===== config.mk =====
export PLATFORM = ihp-sg13g2
export DESIGN_NAME = fp_add_prealign
export DESIGN_NICKNAME = d
export VERILOG_FILES = /design/src/rtl/fp_add_prealign.sv
export SDC_FILE = /design/constraint.sdc
export NUM_CORES = 1
export LEC_CHECK = 0
export BUFFER_PORTS_ARGS = -buffer_cell sg13g2_buf_4
export CORE_MARGIN = 20
export CORE_UTILIZATION = 40
export DETAILED_ROUTE_END_ITERATION = 6
export MAX_ROUTING_LAYER = Metal4
export PLACE_DENSITY = 0.68
export SLEW_MARGIN = 40
export SYNTH_ARGS = -nofsm -noshare
export SYNTH_HDL_FRONTEND = slang
export SYNTH_SLANG_ARGS = --single-unit

===== constraint.sdc =====
create_clock -name clk -period 5.4 [get_ports clk]
set_clock_uncertainty 0.05 [all_clocks]
set_input_delay 0.54 -clock clk [delete_from_list [all_inputs] [get_ports clk]]
set_output_delay 0.54 -clock clk [all_outputs]
set_load 0.005 [all_outputs]

===== src/rtl/fp_add_prealign.sv =====
// Floating-point adder front end: unpacks and orders two operands, classifies
// special results, then right-aligns the smaller significand with G/R/S bits.
module fp_add_prealign #(
   parameter  int EXP_W = 8,
   parameter  int MAN_W = 23,
   localparam int W     = 1 + EXP_W + MAN_W,
   localparam int SIG_W = MAN_W + 4
) (
   input  logic             clk,
   input  logic             rst_n,
   input  logic             in_valid,
   output logic             in_ready,
   input  logic [W-1:0]     a,
   input  logic [W-1:0]     b,
   input  logic             op_sub,
   output logic             out_valid,
   input  logic             out_ready,
   output logic [SIG_W-1:0] sig_big,
   output logic [SIG_W-1:0] sig_small,
   output logic [EXP_W-1:0] exp_big,
   output logic             sign_big,
   output logic             eff_sub,
   output logic             swapped,
   output logic [1:0]       special,
   output logic             special_sign
);

   typedef enum logic [1:0] {
      SP_NORMAL = 2'b00,
      SP_NAN    = 2'b01,
      SP_INF    = 2'b10,
      SP_ZERO   = 2'b11
   } special_e;

   localparam logic [EXP_W-1:0] EXP_ONES = '1;

   // Stage 1 combinational: unpack, classify, order
   logic             sign_a, sign_b;
   logic [EXP_W-1:0] fexp_a, fexp_b, eexp_a, eexp_b;
   logic [MAN_W-1:0] frac_a, frac_b;
   logic [MAN_W:0]   sig_a, sig_b;
   logic             a_nan, b_nan, a_inf, b_inf, a_zero, b_zero;

   logic [MAN_W:0]   s1_sig_big_d, s1_sig_small_d;
   logic [EXP_W-1:0] s1_exp_big_d, s1_exp_small_d, s1_exp_diff_d;
   logic             s1_sign_big_d, s1_eff_sub_d, s1_swapped_d, s1_special_sign_d;
   special_e         s1_special_d;

   // Stage 1 registers
   logic             s1_valid_q;
   logic [MAN_W:0]   s1_sig_big_q, s1_sig_small_q;
   logic [EXP_W-1:0] s1_exp_big_q, s1_exp_diff_q;
   logic             s1_sign_big_q, s1_eff_sub_q, s1_swapped_q, s1_special_sign_q;
   special_e         s1_special_q;

   // Stage 2 align and output registers
   logic [SIG_W-1:0] ext_small, shifted, lost_mask, sig_small_d;
   logic             s2_can_load;
   logic             out_valid_q;
   logic [SIG_W-1:0] sig_big_q, sig_small_q;
   logic [EXP_W-1:0] exp_big_q;
   logic             sign_big_q, eff_sub_q, swapped_q, special_sign_q;
   special_e         special_q;

   assign s2_can_load = !out_valid_q || out_ready;
   // NOTE: in_ready is gated by rst_n so no pair is accepted on a reset edge.
   assign in_ready    = rst_n && (!s1_valid_q || s2_can_load);

   // NOTE: every variable gets a default at the top so no path infers a latch.
   always_comb begin
      sign_a = a[W-1];
      sign_b = b[W-1] ^ op_sub;
      fexp_a = a[W-2 -: EXP_W];
      fexp_b = b[W-2 -: EXP_W];
      frac_a = a[MAN_W-1:0];
      frac_b = b[MAN_W-1:0];
      eexp_a = (fexp_a == '0) ? EXP_W'(1) : fexp_a;
      eexp_b = (fexp_b == '0) ? EXP_W'(1) : fexp_b;
      sig_a  = {(fexp_a != '0), frac_a};
      sig_b  = {(fexp_b != '0), frac_b};
      a_nan  = (fexp_a == EXP_ONES) && (frac_a != '0);
      b_nan  = (fexp_b == EXP_ONES) && (frac_b != '0);
      a_inf  = (fexp_a == EXP_ONES) && (frac_a == '0);
      b_inf  = (fexp_b == EXP_ONES) && (frac_b == '0);
      a_zero = (fexp_a == '0) && (frac_a == '0);
      b_zero = (fexp_b == '0) && (frac_b == '0);

      s1_swapped_d   = 1'b0;
      s1_sig_big_d   = sig_a;
      s1_sig_small_d = sig_b;
      s1_exp_big_d   = eexp_a;
      s1_exp_small_d = eexp_b;
      s1_sign_big_d  = sign_a;
      // Ties keep A as the big operand.
      if (a[W-2:0] < b[W-2:0]) begin
         s1_swapped_d   = 1'b1;
         s1_sig_big_d   = sig_b;
         s1_sig_small_d = sig_a;
         s1_exp_big_d   = eexp_b;
         s1_exp_small_d = eexp_a;
         s1_sign_big_d  = sign_b;
      end
      s1_exp_diff_d = s1_exp_big_d - s1_exp_small_d;
      s1_eff_sub_d  = sign_a ^ sign_b;

      s1_special_d      = SP_NORMAL;
      s1_special_sign_d = 1'b0;
      if (a_nan || b_nan || (a_inf && b_inf && (sign_a != sign_b))) begin
         s1_special_d = SP_NAN;
      end else if (a_inf || b_inf) begin
         s1_special_d      = SP_INF;
         s1_special_sign_d = a_inf ? sign_a : sign_b;
      end else if (a_zero && b_zero) begin
         s1_special_d      = SP_ZERO;
         s1_special_sign_d = sign_a & sign_b;
      end
   end

   always_ff @(posedge clk) begin
      if (!rst_n) begin
         s1_valid_q        <= 1'b0;
         s1_sig_big_q      <= '0;
         s1_sig_small_q    <= '0;
         s1_exp_big_q      <= '0;
         s1_exp_diff_q     <= '0;
         s1_sign_big_q     <= 1'b0;
         s1_eff_sub_q      <= 1'b0;
         s1_swapped_q      <= 1'b0;
         s1_special_q      <= SP_NORMAL;
         s1_special_sign_q <= 1'b0;
      end else begin
         if (in_ready) s1_valid_q <= in_valid;
         if (in_valid && in_ready) begin
            s1_sig_big_q      <= s1_sig_big_d;
            s1_sig_small_q    <= s1_sig_small_d;
            s1_exp_big_q      <= s1_exp_big_d;
            s1_exp_diff_q     <= s1_exp_diff_d;
            s1_sign_big_q     <= s1_sign_big_d;
            s1_eff_sub_q      <= s1_eff_sub_d;
            s1_swapped_q      <= s1_swapped_d;
            s1_special_q      <= s1_special_d;
            s1_special_sign_q <= s1_special_sign_d;
         end
      end
   end

   // Sticky collects every bit shifted past the S position.
   always_comb begin
      ext_small = {s1_sig_small_q, 3'b000};
      lost_mask = ~({SIG_W{1'b1}} << s1_exp_diff_q);
      shifted   = ext_small >> s1_exp_diff_q;
      if (int'(s1_exp_diff_q) >= SIG_W) begin
         sig_small_d = {{(SIG_W-1){1'b0}}, |s1_sig_small_q};
      end else begin
         sig_small_d = {shifted[SIG_W-1:1], shifted[0] | (|(ext_small & lost_mask))};
      end
   end

   always_ff @(posedge clk) begin
      if (!rst_n) begin
         out_valid_q    <= 1'b0;
         sig_big_q      <= '0;
         sig_small_q    <= '0;
         exp_big_q      <= '0;
         sign_big_q     <= 1'b0;
         eff_sub_q      <= 1'b0;
         swapped_q      <= 1'b0;
         special_q      <= SP_NORMAL;
         special_sign_q <= 1'b0;
      end else if (s2_can_load) begin
         out_valid_q <= s1_valid_q;
         if (s1_valid_q) begin
            sig_big_q      <= {s1_sig_big_q, 3'b000};
            sig_small_q    <= sig_small_d;
            exp_big_q      <= s1_exp_big_q;
            sign_big_q     <= s1_sign_big_q;
            eff_sub_q      <= s1_eff_sub_q;
            swapped_q      <= s1_swapped_q;
            special_q      <= s1_special_q;
            special_sign_q <= s1_special_sign_q;
         end
      end
   end

   assign out_valid    = out_valid_q;
   assign sig_big      = sig_big_q;
   assign sig_small    = sig_small_q;
   assign exp_big      = exp_big_q;
   assign sign_big     = sign_big_q;
   assign eff_sub      = eff_sub_q;
   assign swapped      = swapped_q;
   assign special      = special_q;
   assign special_sign = special_sign_q;

endmodule

==> run_results.csv, run 1 <==
group,metric,value,unit
clock_tree,h-tree-depth,5,
clock_tree,clock_path_buffers,3,
timing,slew_headroom,84.38,%
clock_tree,worstSkewPairLatency,0.37,ns
timing,drv_fanout,1,
critical_path,crit_fanout,8,
timing,fmax,0.3717,GHz
clock_tree,cts_resized,0,
die,boundaryPins,139,
power,power_density,152.1,nW/um^2
detailed_routing,vias,9163,
power,power_frac_comb,15.3,%
critical_path,worst-endpoint-required,5.59,ns
min_path,min_path_cells,2,
synth,synth_top_cells_by_count,"nor2_1, nand2_1, dfrbpq_1",
detailed_routing,drt-total-wl,40990,microns
critical_path,r2r_cells,14,
cells_and_area,drive_gt1_share,13.16,%
critical_path,criticalPathCategory,"in2reg",
synth,ys_seq_area_share,38.97,%
die,row_count,54,
critical_path,critPathCaptureType,"flip-flop",
detailed_routing,ant_nets,0,
critical_path,cp.arrival,2.88,ns
clock_tree,cts-root-buf,"buf_8",
run,maxCapViolCount,0,
clock_tree,clock-sinks,137,
critical_path,reg2reg_slack,3.18,ns
global_route,grt_use_total,12.15,%
outcome,outcome,"finished with violations",
detailed_routing,viasPerCell,6.028,
cells_and_area,antenna_cells,0,
synth,synth.distinct_cells,39,
synth,synth_area_leaders,"dfrbpq_1, mux2_1, nor2_1, nand2_1, a21oi_1",
cells_and_area,final_cells,1520,
clock_tree,clkTransAtPathRegs,0.03,ns
critical_path,reg2reg_to,"sig_small[0]",
global_route,grt_pass1_vias,9332,
detailed_routing,dr.pass1.iters,5,
global_route,antenna_found_initial,0,
synth,synth_most_common_cell,"nor2_1",
clock_tree,cts_tree,"done",
global_route,grt_pass1_wl,63350,microns
cells_and_area,syn_to_final_growth,23.93,%
cells_and_area,fin_nets,1582,
detailed_routing,drt_iter0_markers,500,
power,seq_power_share,45.6,%
detailed_routing,drc,0,
synth,ys_warn_count,1,
critical_path,r2r-start,"s1_exp_diff_q[1]",
clock_tree,cts_buffers,49,
power,max-vdd-ir-drop,0.006311,V
timing,rsz0062_at_grt,"false",
timing,drv_slew,0,
placement,place.gp.congestion,0.6748,
die,die-area,61260,sq um
global_route,grt_overflow_total,0,
global_route,grt_max_degree,17,
timing,worstMarginPinSlew,0.3916,ns
die,num_tap_cells,0,
power,p_sw,700.1,uW
timing,finalSetupViolations,0,
power,power_leakage,1424,nW
placement,io_buffers,135,
placement,place_inst,1462,
timing,tns,0,ns
timing,period_share,49.83,%
power,power_switching_share,21.57,%
power,power_frac_clock,39.1,%
cells_and_area,final.fill_count,2511,
cells_and_area,layout.cell_area.non_filler,21340,sq um
min_path,hp-start,"s1_sig_big_q[15]",
synth,yosys.area.top_type,"dfrbpq_1",
die,initial_utilization,40.78,%
min_path,hold_class,"reg2reg",
clock_tree,cts_hold_buffers,0,
critical_path,startpoint_type,"primary input",
die,die_h,247.5,microns
die,fp.dieW,247.5,microns
outcome,failed_checks,"max-fanout violations",
placement,detailed_place_hpwl,33160,microns
clock_tree,cts_setup_buffers,0,
timing,final-hold-violation-count,0,
power,power.internal,2.544,mW
synth,ys_ff_latch,137,
synth,synth_ff_type,"dfrbpq_1",
synth,synth_area,17220,sq um
detailed_routing,drt-wirelength-per-cell,26.97,microns
synth,synth_area_per_cell,14.44,sq um
die,core_area,42230,sq um
placement,dpl_cell_area,19790,sq um
min_path,min_to,"sig_big[18]",
synth,syn_inst,1193,
synth,synth_top_area_share,38.97,%
timing,fin_crit,2.691,ns
## cells in the final DEF (no fill, tap or decap), drive strengths merged
master  synthesis  final
o21ai         107    107
inv            35     44
tiehi           1    137
buf           118    298
xor2           14     14
nor3           60     60
a21oi         109    109
or4             1      1
nand4          14     14
nand3b          5      5
and2           20     20
tielo           1      3
xnor2          10     10
a22oi          35     35
mux4           10     10
and3            2      2
nor2          140    140
mux2           74     74
nor4           23     23
nand3          40     40
a221oi         12     12
nand2b         50     50
nand2         139    139
dfrbpq        137    137
or3             1      1
a21o            5      5
nor2b          23     23
or2             7      7
## power groups by stage
| stage | clock network (mW) | logic (mW) | registers [mW] |
|---|---|---|---|
| after CTS | 1.28 | 0.489 | 1.48 |
| final | 1.27 | 0.496 | 1.48 |
| after detailed placement | 0 | 0.487 | 1.49 |
| after global placement | 0 | 0.483 | 1.49 |
| after floorplan | 0 | 0.372 | 1.47 |
| after global routing | 1.33 | 0.543 | 1.48 |
## per-stage QoR
stage | setup WS, ns | hold WS, ns | utilization, % | power [mW]
CTS | 2.839 | 0.2345 | 50.54 | 3.247
global placement | 2.562 | 0.2289 | 46.86 | 1.971
global route | 2.628 | 0.2569 | 50.54 | 3.360
detailed placement | 2.494 | 0.2345 | 46.86 | 1.977
finish | 2.709 | 0.2413 | 50.54 | 3.245
floorplan | 3.224 | 0.2162 | - | 1.840
## worst max-delay path by stage
| stage | from | to |
|---|---|---|
| 3_5_place_dp | a[10] | s1_sig_small_q[21] |
| 6_report | a[10] | s1_sig_small_q[21] |
| 2_1_floorplan | b[24] | s1_exp_diff_q[5] |
| 5_1_grt | a[10] | s1_sig_small_q[21] |
| 4_1_cts | a[10] | s1_sig_small_q[21] |
| 3_3_place_gp | a[10] | s1_sig_small_q[21] |
## critical path, cell delays in order
cell	delay, ns
buf_4	0.07
xor2_1	0.10
nor3_1	0.24
nand3_1	0.14
nor4_1	0.34
o21ai_1	0.13
nand3_1	0.13
buf_1	0.20
buf_1	0.22
buf_1	0.22
buf_1	0.23
mux2_1	0.21
o21ai_1	0.08
nor2_1	0.04
## logic make-up after synthesis
logic type / synth area share [%]
compound gates: 15.01
xor+xnor: 2.023
buf+inv: 8.197
flops: 38.97
mux: 10.04
other cells: 0.08429
simple gates: 25.68
## registers in the layout, indices dropped and copies added (netlist names), 2 cells and up
register        count
s1_exp_big_q        8
sig_small          27
s1_sig_big_q       24
s1_sig_small_q     24
exp_big             8
s1_exp_diff_q       8
s1_special_q        2
sig_big            24
special             2
## area by class of cell
cell class                 instances  area (sq um)  area share [%]
tie                              140          1016           4.761
sequential                       137          6711           31.45
clock inverter                     9         48.99          0.2295
timing repair buffer             249          2787           13.06
multi-input combinational        901          9085           42.57
inverter                          35         190.5          0.8926
clock buffer                      49          1504           7.048
## per-layer routing
metal   track usage [%]  vias to the layer above  routed length, microns
Metal1                -                     4736                       -
Metal4           0.1067                        0                    1305
Metal2            21.02                     4200                   20500
Metal5                -                        -                       0
Metal3            14.62                      227                   19180
Note: power is estimated with default switching activity, not from simulation.
==> inputs of run 2 (changes only) <==
Settings changed: PLACE_DENSITY 0.68 to 0.7.
Clock period 5.4 ns to 2.35 ns, I/O delays scaled along.
==> run 2 against run 1 <==
Compared with the run above: the flow still finishes with violations (max-fanout violations); sequential power increased by 130%; first-iteration DRC count increased by 20%; routed wire length grew 1.3%; register-to-register slack worse by 2.6 ns; combinational power up 140%; critical path depth grew 4; via count rose by 1.5%; critical endpoint is now s1_sig_small_q[3].
==> run_results.csv, run 2 (synthesized netlist as in run 1, its figures left out) <==
group,metric,value,unit
placement,detailed_place_hpwl,33070,microns
detailed_routing,drt_iter0_markers,600,
detailed_routing,drc,0,
clock_tree,cts-root-buf,"buf_8",
cells_and_area,final.fill_count,2474,
detailed_routing,wl_metal4,1399,microns
die,row_count,54,
detailed_routing,dr.pass1.iters,5,
timing,slew_headroom,83.96,%
placement,io_buffers,135,
timing,rsz0062_at_grt,"false",
clock_tree,cts_tree,"done",
timing,fmax,0.4774,GHz
clock_tree,clkTransAtPathRegs,0.03,ns
power,max-vdd-ir-drop,0.01022,V
timing,drv_slew,0,
die,boundaryPins,139,
clock_tree,cts_buffers,49,
clock_tree,worstSkewPairLatency,0.37,ns
clock_tree,clock-sinks,137,
die,core_area,42230,sq um
die,die_h,247.5,microns
cells_and_area,multi_input_area,9085,sq um
detailed_routing,top_layer,"Metal4",
die,initial_utilization,40.78,%
run,maxCapViolCount,0,
placement,pre_cts_slack,-0.3473,ns
detailed_routing,drt-total-wl,41520,microns
cells_and_area,largest_reg_flops,27,
critical_path,crit_start,"b[29]",
min_path,hold_class,"in2reg",
cells_and_area,fin_nets,1599,
detailed_routing,viasPerCell,6.051,
outcome,failed_checks,"max-fanout violations",
cells_and_area,layout_common_cells,"nor2_1, nand2_1, dfrbpq_1, tiehi, buf_4",
clock_tree,cts_hold_buffers,0,
timing,worstMarginPinSlew,0.4023,ns
timing,drv_fanout,1,
timing,hold-worst-slack,0.06432,ns
critical_path,critPathCaptureType,"flip-flop",
die,die-area,61260,sq um
critical_path,startpoint_type,"primary input",
critical_path,cp.arrival,2.27,ns
power,power_leakage,1415,nW
global_route,grt_pass1_vias,9453,
global_route,grt_pass1_wl,64130,microns
detailed_routing,ant_nets,0,
clock_tree,clock_path_buffers,3,
detailed_routing,drt-wirelength-per-cell,27.01,microns
global_route,grt_use_total,12.24,%
cells_and_area,utilization,51.16,%
die,fp.dieW,247.5,microns
timing,final-hold-violation-count,0,
power,power_density,347.5,nW/um^2
timing,setup_ws,0.2554,ns
critical_path,r2r-start,"s1_exp_diff_q[0]",
cells_and_area,syn_to_final_growth,25.43,%
min_path,hp-start,"a[31]",
timing,fin_crit,2.095,ns
cells_and_area,regArea,6711,sq um
detailed_routing,wl_metal2,21000,microns
clock_tree,h-tree-depth,5,
detailed_routing,metal3_length,19120,microns
global_route,grt_overflow_total,0,
critical_path,worst-endpoint-required,2.53,ns
placement,place.gp.congestion,0.6732,
timing,period_share,89.13,%
detailed_routing,vias,9301,
global_route,antenna_found_initial,0,
outcome,outcome,"finished with violations",
cells_and_area,layout_commonest_cell,"nor2_1",
cells_and_area,antenna_cells,0,
timing,finalSetupViolations,0,
global_route,grt_max_degree,17,
cells_and_area,drive_gt1_share,14.05,%
critical_path,criticalPathCategory,"in2reg",
die,num_tap_cells,0,
critical_path,crit_fanout,8,
-- run 2: cell types whose count changed in the layout (fill, tap and decap cells not counted), sizes merged --
cell  before  now
buf      298  315
-- run 2: worst paths after layout --
| path | endpoint | slack (ns) | depth (start not counted) |
|---|---|---|---|
| worst min register to register | s1_sig_big_q[7] | 0.24 | 2 |
| worst max-delay path | s1_sig_small_q[3] | 0.26 | 18 |
| worst min-delay path | s1_special_sign_q | 0.06 | 3 |
| worst max register to register | sig_small[3] | 0.54 | 11 |
-- run 2: layout make-up --
class                      count  area share (%)
tie                          140           4.704
clock inverter                 9          0.2268
sequential                   137           31.07
multi-input combinational    901           42.05
clock buffer                  49           6.963
inverter                      35          0.8819
timing repair buffer         266           14.10
-- run 2: through the flow --
stage                     TNS [ns]  area [sq um]  std cells  power [mW]
after CTS                        0         21580       1535       7.502
after detailed placement    -2.727         20030       1477       4.577
after global routing             0         21600       1537       7.757
after floorplan                  0         18220       1331       4.228
after global placement           0         20010       1475       4.556
final                            0         21600       1537       7.508
-- run 2: timing repair --
item | CTS | global route
setup endpoints to repair | 0 | 7
setup buffers | 0 | 2
resized for setup | 0 | 1
-- run 2: power breakdown --
| part | internal, mW | switching [mW] |
|---|---|---|
| logic | 0.531 | 0.648 |
| clock network | 2.03 | 0.897 |
| registers | 3.32 | 0.0837 |
| total | 5.88 | 1.63 |
-- run 2: metal layers --
metal / vias up / GRT usage (%)
Metal3: 268 / 14.69
Metal1: 4775 / -
Metal4: 0 / 0.06405
Metal2: 4258 / 21.29
Metal5: - / -
-- run 2: critical path, cell delays in order --
cell and delay (ns):
buf_4 0.09, nand2b_1 0.10, nor2b_1 0.16, nand4_1 0.14
buf_4 0.11, nor4_2 0.20, o21ai_1 0.14, nand3_1 0.10
buf_2 0.16, buf_8 0.11, buf_8 0.06, buf_1 0.15
buf_2 0.18, buf_1 0.09, nand2_1 0.05, o21ai_1 0.04
nor2_1 0.05, nor3_1 0.08
==> inputs of run 3 (changes only) <==
==> constraint.sdc (replaced) <==
create_clock -name clk -period 2.35 [get_ports clk]
set_clock_uncertainty 0.05 [all_clocks]
set_input_delay 0.47 -clock clk [delete_from_list [all_inputs] [get_ports clk]]
set_output_delay 0.47 -clock clk [all_outputs]
set_load 0.005 [all_outputs]
==> run 3 against run 2 <==
Compared with the run above: the run still ends with max-fanout violations unresolved; largest power group unchanged; final area up 1.8%; critical path depth down 3; flip-flop and latch count unchanged; critical path type unchanged; clock power about the same; count of clock-buffer cells in the layout unchanged; sequential share of layout area down 0.54 points; largest cell class unchanged.
==> run_results.csv, run 3 (synthesized netlist as in run 1, its figures left out) <==
group,metric,value,unit
detailed_routing,vias,9357,
placement,detailed_place_hpwl,33340,microns
timing,drv_fanout,1,
global_route,grt_pass1_vias,9533,
min_path,min_path_cells,2,
clock_tree,clkTransAtPathRegs,0.02,ns
clock_tree,worstSkewPairLatency,0.37,ns
timing,hold-worst-slack,0.2426,ns
clock_tree,clock_path_buffers,3,
power,power_density,341.6,nW/um^2
min_path,hold_class,"reg2reg",
power,power_switching_share,21.41,%
critical_path,cpMostUsedCell,"buf_1",
cells_and_area,syn_to_final_growth,27.67,%
power,max-vdd-ir-drop,0.006316,V
die,boundaryPins,139,
critical_path,worst-endpoint-required,2.55,ns
cells_and_area,layout.cell_area.non_filler,21990,sq um
critical_path,critical_path.cell_chain,"buf_4 -> xor2_1 -> nor4_2 -> nand4_1 -> buf_2 -> nor4_2 -> o21ai_1 -> nand3_1 -> buf_1 -> buf_1 -> buf_8 -> buf_1 -> mux2_1 -> o21ai_1 -> nor2_1",
critical_path,cp_num_buf_inv,6,
timing,fin_crit,2.206,ns
cells_and_area,fin_nets,1646,
global_route,grt_use_total,12.20,%
die,core_area,42230,sq um
critical_path,cp.depth,15,
cells_and_area,layout_common_cells,"buf_1, nor2_1, nand2_1",
timing,period_share,93.88,%
die,die_h,247.5,microns
power,power_frac_comb,16.1,%
power,power.internal,5.901,mW
global_route,grt_max_degree,17,
detailed_routing,metal3_length,18930,microns
die,fp.dieW,247.5,microns
timing,slew_headroom,84.61,%
detailed_routing,drc,0,
clock_tree,h-tree-depth,5,
detailed_routing,viasPerCell,5.907,
die,initial_utilization,40.78,%
clock_tree,cts_buffers,49,
outcome,failed_checks,"max-fanout violations",
clock_tree,cts_hold_buffers,0,
timing,final-hold-violation-count,0,
detailed_routing,drt-total-wl,41040,microns
cells_and_area,largest_reg_flops,27,
critical_path,critical_path.max_stage_delay,0.20,ns
timing,finalSetupViolations,0,
timing,tns,0,ns
die,row_count,54,
critical_path,criticalPathCategory,"in2reg",
global_route,grt_overflow_total,0,
critical_path,crit_fanout,8,
placement,dpl_cell_area,20410,sq um
critical_path,cp_slowest_cell,"nand4_1",
power,power_frac_clock,38.6,%
clock_tree,cts_tree,"done",
die,die-area,61260,sq um
power,power_leakage,1393,nW
placement,io_buffers,135,
timing,worstMarginPinSlew,0.3859,ns
timing,fmax,0.4533,GHz
detailed_routing,drt_iter0_markers,550,
detailed_routing,drt-wirelength-per-cell,25.91,microns
cells_and_area,drive_gt1_share,14.14,%
outcome,outcome,"finished with violations",
power,seq_power_share,45.3,%
timing,rsz0062_at_grt,"false",
timing,drv_slew,0,
critical_path,r2r_cells,11,
global_route,grt_pass1_wl,63930,microns
cells_and_area,layout_commonest_cell,"buf_1",
cells_and_area,antenna_cells,0,
critical_path,startpoint_type,"primary input",
power,p_sw,1.608,mW
critical_path,crit_family,"simple AND/OR/NAND/NOR gates",
critical_path,critPathCaptureType,"flip-flop",
global_route,antenna_found_initial,0,
detailed_routing,dr.pass1.iters,4,
run,maxCapViolCount,0,
cells_and_area,utilization,52.07,%
detailed_routing,ant_nets,0,
detailed_routing,wl_metal2,20890,microns
clock_tree,cts-root-buf,"buf_8",
die,num_tap_cells,0,
placement,place.gp.congestion,0.6665,
detailed_routing,wl_metal4,1215,microns
critical_path,cp.arrival,2.40,ns
power,power,7.511,mW
clock_tree,clock-sinks,137,
[run 3: tightest hold or removal path: cells and delay by family, from the launching register on]
family          cells  cell delay [ns]
compound gates      1             0.04
simple gates        1             0.04
flops               1             0.17
[run 3: repair_timing]
action	4_1_cts	5_1_grt
resized for setup	0	0
endpoints found under the hold margin	0	0
setup buffers	0	3
setup endpoints to repair	0	1
[run 3: final timing paths]
path	to	slack (ns)	startpoint
worst min register to register	s1_swapped_q	0.24	s1_swapped_q
worst max register to register	sig_small[0]	0.53	s1_exp_diff_q[0]
worst min-delay path	s1_swapped_q	0.24	s1_swapped_q
worst max-delay path	s1_sig_big_q[14]	0.14	b[24]
[run 3: final cells by class]
class	instances	area (sq um)
clock buffer	49	1504
clock inverter	9	48.99
fill	2452	20240
inverter	35	190.5
multi-input combinational	901	9085
sequential	137	6711
tie	140	1016
timing repair buffer	313	3431
[run 3: per-stage QoR]
| stage | cells | worst slack, ns |
|---|---|---|
| after floorplan | 1331 | 0.2445 |
| after global placement | 1523 | -0.1954 |
| after detailed placement | 1523 | -0.2263 |
| after CTS | 1581 | 0.1528 |
| after global routing | 1584 | 0.006439 |
| final | 1584 | 0.1439 |
[run 3: power groups by stage]
stage	clock network, mW	registers (mW)	logic, mW
finish	2.90	3.40	1.21
floorplan	0	3.37	0.854
global route	3.05	3.41	1.31
CTS	2.93	3.40	1.19
detailed placement	0	3.43	1.18
global placement	0	3.42	1.16
[run 3: per-layer routing]
layer | GRT usage (%) | up-vias | part of all wire [%]
Metal3 | 14.70 | 249 | 46
Metal4 | 0.09251 | 0 | 3.0
Metal1 | - | 4854 | -
Metal5 | - | - | 0
Metal2 | 21.10 | 4254 | 51
